--- src/rtl/wb_port_arbiter_pkg.sv ---
// Shared definitions for the writeback port arbiter: register file geometry,
// load funct3 encodings and the ALU skid-FIFO entry layout.
package wb_port_arbiter_pkg;

  localparam int XLEN       = 32;
  localparam int REG_ADDR_W = 5;

  localparam logic [2:0] F3_LB  = 3'b000;
  localparam logic [2:0] F3_LH  = 3'b001;
  localparam logic [2:0] F3_LW  = 3'b010;
  localparam logic [2:0] F3_LBU = 3'b100;
  localparam logic [2:0] F3_LHU = 3'b101;

  typedef struct packed {
    logic [REG_ADDR_W-1:0] rd;
    logic [XLEN-1:0]       data;
  } wb_entry_t;

endpackage

--- src/rtl/wb_skid_fifo.sv ---
// Small ALU writeback skid FIFO. Pointers wrap naturally because DEPTH is a
// power of two; the entry storage itself is never reset.
module wb_skid_fifo
  import wb_port_arbiter_pkg::*;
#(
  parameter int DEPTH = 2,
  localparam int PTR_W = (DEPTH > 1) ? $clog2(DEPTH) : 1,
  localparam int CNT_W = $clog2(DEPTH) + 1
) (
  input  logic             clk,
  input  logic             rst,
  input  logic             push,
  input  logic             pop,
  input  wb_entry_t        din,
  output wb_entry_t        dout,
  output logic             full,
  output logic             empty,
  output logic [CNT_W-1:0] count
);

  wb_entry_t        mem [DEPTH];
  logic [PTR_W-1:0] wr_ptr;
  logic [PTR_W-1:0] rd_ptr;
  logic             do_push;
  logic             do_pop;

  // Status flags and guarded push/pop; head entry is always visible.
  always_comb begin
    full    = (count == CNT_W'(DEPTH));
    empty   = (count == '0);
    do_push = push & ~full;
    do_pop  = pop & ~empty;
    dout    = mem[rd_ptr];
  end

  // Pointer and occupancy bookkeeping.
  always_ff @(posedge clk or posedge rst) begin
    if (rst) begin
      wr_ptr <= '0;
      rd_ptr <= '0;
      count  <= '0;
    end else begin
      if (do_push) wr_ptr <= wr_ptr + 1'b1;
      if (do_pop)  rd_ptr <= rd_ptr + 1'b1;
      case ({do_push, do_pop})
        2'b10:   count <= count + 1'b1;
        2'b01:   count <= count - 1'b1;
        default: count <= count;
      endcase
    end
  end

  // Entry storage write.
  always_ff @(posedge clk) begin
    if (do_push) mem[wr_ptr] <= din;
  end

endmodule

--- src/rtl/wb_port_arbiter.sv ---
// Writeback arbiter: merges load returns and buffered ALU results onto one
// register-file write port, with a pending-load scoreboard for decode hazards.
module wb_port_arbiter
  import wb_port_arbiter_pkg::*;
#(
  parameter int DEPTH = 2
) (
  input  logic                  clk,
  input  logic                  rst,
  input  logic                  alu_valid,
  output logic                  alu_ready,
  input  logic [REG_ADDR_W-1:0] alu_rd,
  input  logic [XLEN-1:0]       alu_data,
  input  logic                  ld_valid,
  output logic                  ld_ready,
  input  logic [REG_ADDR_W-1:0] ld_rd,
  input  logic [XLEN-1:0]       ld_data,
  input  logic [2:0]            ld_funct3,
  input  logic                  ld_issue,
  input  logic [REG_ADDR_W-1:0] ld_issue_rd,
  input  logic [REG_ADDR_W-1:0] rs1,
  input  logic [REG_ADDR_W-1:0] rs2,
  output logic                  rs1_busy,
  output logic                  rs2_busy,
  output logic                  rf_we,
  output logic [REG_ADDR_W-1:0] rf_waddr,
  output logic [XLEN-1:0]       rf_wdata,
  output logic [2:0]            rf_funct3,
  output logic                  err
);

  localparam int CNT_W = $clog2(DEPTH) + 1;

  logic             rdy_en;
  logic             fifo_full;
  logic             fifo_empty;
  logic [CNT_W-1:0] fifo_count;
  wb_entry_t        fifo_head;
  wb_entry_t        fifo_din;
  logic             fifo_push;
  logic             fifo_pop;
  logic             ld_grant;
  logic             win_any;
  logic [REG_ADDR_W-1:0] win_rd;
  logic [XLEN-1:0]  win_data;
  logic [2:0]       win_f3;
  logic [31:0]      busy;
  logic [31:0]      set_vec;
  logic [31:0]      clr_vec;
  logic             err_issue;
  logic             err_grant;

  wb_skid_fifo #(.DEPTH(DEPTH)) u_fifo (
    .clk   (clk),
    .rst   (rst),
    .push  (fifo_push),
    .pop   (fifo_pop),
    .din   (fifo_din),
    .dout  (fifo_head),
    .full  (fifo_full),
    .empty (fifo_empty),
    .count (fifo_count)
  );

  // Readies stay low through reset and rise on the first edge after it.
  always_ff @(posedge clk or posedge rst) begin
    if (rst) rdy_en <= 1'b0;
    else     rdy_en <= 1'b1;
  end

  // Arbitration: a load wins whenever it can be accepted, otherwise the FIFO head.
  always_comb begin
    alu_ready = rdy_en & ~fifo_full;
    ld_ready  = rdy_en & ~fifo_full;
    fifo_push = alu_valid & alu_ready;
    fifo_din  = '{rd: alu_rd, data: alu_data};
    ld_grant  = ld_valid & ld_ready;
    fifo_pop  = rdy_en & ~ld_grant & ~fifo_empty;
    win_any   = ld_grant | fifo_pop;
    win_rd    = ld_grant ? ld_rd     : fifo_head.rd;
    win_data  = ld_grant ? ld_data   : fifo_head.data;
    win_f3    = ld_grant ? ld_funct3 : F3_LW;
  end

  // Register the winner onto the register-file write port; x0 writes are dropped.
  always_ff @(posedge clk or posedge rst) begin
    if (rst) begin
      rf_we     <= 1'b0;
      rf_waddr  <= '0;
      rf_wdata  <= '0;
      rf_funct3 <= '0;
    end else begin
      rf_we <= win_any & (win_rd != '0);
      if (win_any) begin
        rf_waddr  <= win_rd;
        rf_wdata  <= win_data;
        rf_funct3 <= win_f3;
      end
    end
  end

  // Scoreboard set/clear vectors and protocol-error conditions.
  always_comb begin
    set_vec   = '0;
    clr_vec   = '0;
    if (ld_issue && ld_issue_rd != '0) set_vec = 32'd1 << ld_issue_rd;
    if (ld_grant && ld_rd != '0)       clr_vec = 32'd1 << ld_rd;
    err_issue = ld_issue & (ld_issue_rd != '0) & busy[ld_issue_rd] & ~clr_vec[ld_issue_rd];
    err_grant = ld_grant & (ld_rd != '0) & ~busy[ld_rd];
  end

  // Pending-load scoreboard (set beats clear) and sticky error flag.
  always_ff @(posedge clk or posedge rst) begin
    if (rst) begin
      busy <= '0;
      err  <= 1'b0;
    end else begin
      busy <= (busy & ~clr_vec) | set_vec;
      err  <= err | err_issue | err_grant;
    end
  end

  // Decode hazard query, including a load return that is waiting this cycle.
  always_comb begin
    rs1_busy = (rs1 != '0) & (busy[rs1] | (ld_valid & (ld_rd == rs1) & ~ld_grant));
    rs2_busy = (rs2 != '0) & (busy[rs2] | (ld_valid & (ld_rd == rs2) & ~ld_grant));
  end

  a_count_bound: assert property (@(posedge clk) disable iff (rst) fifo_count <= CNT_W'(DEPTH));

endmodule
--- config.mk ---
export PLATFORM = asap7
export DESIGN_NAME = wb_port_arbiter
export DESIGN_NICKNAME = d
export VERILOG_FILES = /design/src/rtl/wb_port_arbiter_pkg.sv /design/src/rtl/wb_skid_fifo.sv /design/src/rtl/wb_port_arbiter.sv
export SDC_FILE = /design/constraint.sdc
export NUM_CORES = 1
export LEC_CHECK = 0
export ABC_AREA = 0
export BUFFER_PORTS_ARGS = -buffer_cell BUFx2_ASAP7_75t_R
export CAP_MARGIN = 20
export CELL_PAD_IN_SITES_DETAIL_PLACEMENT = 0
export CELL_PAD_IN_SITES_GLOBAL_PLACEMENT = 1
export CORE_MARGIN = 1.2
export CORE_UTILIZATION = 45
export CORNER = TC
export CTS_CLUSTER_SIZE = 25
export DETAILED_ROUTE_END_ITERATION = 10
export PLACE_DENSITY_LB_ADDON = 0.1
export SETUP_SLACK_MARGIN = 50.0
export SLEW_MARGIN = 10
export SYNTH_ARGS = -nofsm -noshare
export SYNTH_HDL_FRONTEND = slang
export SYNTH_SLANG_ARGS = --single-unit
--- constraint.sdc ---
# times in ps, capacitances in fF
create_clock -name clk -period 385 [get_ports clk]
set_input_delay 38.5 -clock clk [delete_from_list [all_inputs] [get_ports clk]]
set_output_delay 38.5 -clock clk [all_outputs]
set_load 2 [all_outputs]
==> flow_summary.json <==
{
  "drtIter0Drc": 265,
  "top_layer": "M5",
  "powerDensity_nw_per_um2": 14400,
  "cts_htree_levels": 4,
  "vias_per_cell": 7.00,
  "routabilityCongestion": 0.568,
  "finalSetupViolCount": 2,
  "root_buffer": "BUFx4",
  "path_class": "reg2out",
  "critPathCaptureType": "primary output",
  "power_mw": 2.34,
  "cts_tree": "built",
  "max_cap_violations": 0,
  "cts_buffers": 17,
  "yosysTopAreaCell": "DFFASRHQNx1",
  "drv_slew": 0,
  "wl_um": 3220,
  "dr.pass1.iters": 4,
  "min_period_over_period": 1.04,
  "cts_sinks": 152,
  "fp.dieW_um": 19.5,
  "wl_m2_um": 1300,
  "grtUsageTotal": 0.102,
  "routed-wl-m3_um": 1520,
  "ios": 143,
  "clk_path_buf_depth": 2,
  "grt_start_max_net_pins": 61,
  "start_kind": "flop",
  "route.m4.wl_um": 285,
  "synth.yosys.warnings": 1,
  "worst_slew_pin_slew_ps": 146,
  "placed_area_um2": 146,
  "die_h_um": 19.5,
  "n_fill_cell": 1701,
  "hp-class": "in2reg",
  "syn_to_final_growth_pct": 23.1,
  "grt_overflow": 0,
  "status": "complete, but fails checks",
  "fin_skew_ps": 6.44,
  "violations": "negative setup slack",
  "grt_pass1_wl_um": 5020,
  "final_common_cell": "BUFx2",
  "hold_viol_final": 0,
  "yosysSeqAreaShare": 0.388,
  "required_ps": 347,
  "ys_ff_latch": 152,
  "worst_slack_ps": -16.8,
  "vias": 10700,
  "stdcell_area_um2": 162,
  "clkTransAtPathRegs_ps": 16,
  "cp.arrival_ps": 363,
  "max_freq_mhz": 2490,
  "final_cell_mix": "BUFx2, AO21x1, NAND2x1",
  "p_leak_nw": 122,
  "port_buffers": 142,
  "dp_hpwl_um": 2290,
  "rsz0062_at_grt": "yes",
  "final_nets": 1491,
  "drive_gt1_frac": 0.389,
  "syn_inst": 1060,
  "syn_avg_cell_area_um2": 0.124,
  "vdd_drop_max_uv": 4870,
  "drc": 0,
  "row_count": 62,
  "start_util": 0.462,
  "crit_fanout": 3,
  "die-area_um2": 381,
  "slew_headroom": 0.542,
  "fin_crit_ps": 402,
  "syn_area_um2": 132,
  "core_um2": 286,
  "multi_input_area_um2": 68.0,
  "diodes": 0,
  "synth_top_area_share": 0.224,
  "wire_per_inst_um": 2.10,
  "post-place-ws_ps": 38.4,
  "regArea_um2": 51.1,
  "synth_cell_types": 39,
  "grt_pass1_vias": 9814,
  "clk_latency_ps": 86,
  "ant_nets": 0,
  "ys_top_cells_by_area": "DFFASRHQNx1, DFFHQNx1, AO21x1",
  "holdWs_ps": 5.91
}
-- synthesized netlist by cell type (all sizes together) --
cell type	count
AND3	30
AO221	6
OA33	2
OA211	97
AOI22	3
AOI221	1
OR5	1
AO32	8
NAND2	137
OR4	4
OR3	35
NOR2	80
DFFASRHQN	78
AND5	4
AOI21	10
TIEHI	1
AOI211	3
DFFHQN	74
OA21	52
BUF	87
XNOR2	10
OR2	2
AND4	6
AO21	154
INV	130
OAI22	6
AND2	16
AO22	2
OA222	2
OAI21	19
-- cell families (layout without fill, tap and decap cells) --
kind of cell / Yosys count / in the layout / synth area share
buf+inv: 217 / 486 / 0.0970
flops: 152 / 152 / 0.388
simple gates: 315 / 315 / 0.213
xor+xnor: 10 / 10 / 0.0122
compound gates: 365 / 365 / 0.290
other cells: 1 / 79 / 0.000332
-- registers in the layout, indices dropped and copies added (netlist names) --
signal and count:
busy 31, err 1, rdy_en 1, rf_funct3 3, rf_waddr 5, rf_wdata 32
rf_we 1, u_fifo.count 2, u_fifo.mem 74, u_fifo.rd_ptr 1, u_fifo.wr_ptr 1
-- area by class of cell --
class / instances / area share
clock inverter: 12 / 0.00817
inverter: 130 / 0.0357
tap: 124 / 0.0223
clock buffer: 20 / 0.0235
sequential: 152 / 0.315
tie: 79 / 0.0213
timing repair buffer: 324 / 0.156
multi-input combinational: 690 / 0.419
-- routing by layer --
| layer | track usage | vias up |
|---|---|---|
| M7 | 0 | - |
| M1 | - | 4180 |
| M2 | 0.238 | 5841 |
| M5 | 0.0282 | 0 |
| M6 | 0 | 0 |
| M3 | 0.201 | 613 |
| M4 | 0.0289 | 89 |
-- what timing repair did --
item,4_1_cts,5_1_grt
hold buffers,121,0
hold endpoints to repair,145,0
pin swaps,4,3
setup buffers,21,6
gates resized for setup,4,4
setup endpoints to repair,3,9
-- worst max-delay path: stages, from the launching register on --
cell,delay (ps)
DFFASRHQNx1,79
NAND2x1,13
OA211x2,40
OR3x1,29
AND3x1,17
OR3x1,28
AO32x1,31
OA21x2,19
BUFx2,22
-- power breakdown --
part / total (mW) / leakage, nW / switching [mW] / internal (mW)
clock: 0.419 / 6.99 / 0.199 / 0.220
combinational: 0.975 / 83.3 / 0.431 / 0.544
sequential: 0.951 / 31.7 / 0.162 / 0.789
-- metrics by stage --
stage	setup TNS [ps]	instances	utilization
after CTS	-34.9	1525	0.566
after global routing	-55.3	1531	0.568
after floorplan	0	1138	-
after global placement	0	1351	0.510
final	-30.9	1531	0.568
after detailed placement	0	1351	0.510
-- path summary, 6_finish.rpt --
check / startpoint / to / slack [ps] / depth (start not counted)
max in group asynchronous: rst / rf_waddr[3] / 264 / 5
max reg2reg: rdy_en / err / 56 / 7
max: busy[29] / rs2_busy / -17 / 8
min in group asynchronous: rst / rf_wdata[7] / 13 / 4
min reg2reg: busy[28] / busy[28] / 58 / 1
min: ld_issue / busy[2] / 6 / 4
Power figures use the tool's default switching activity.
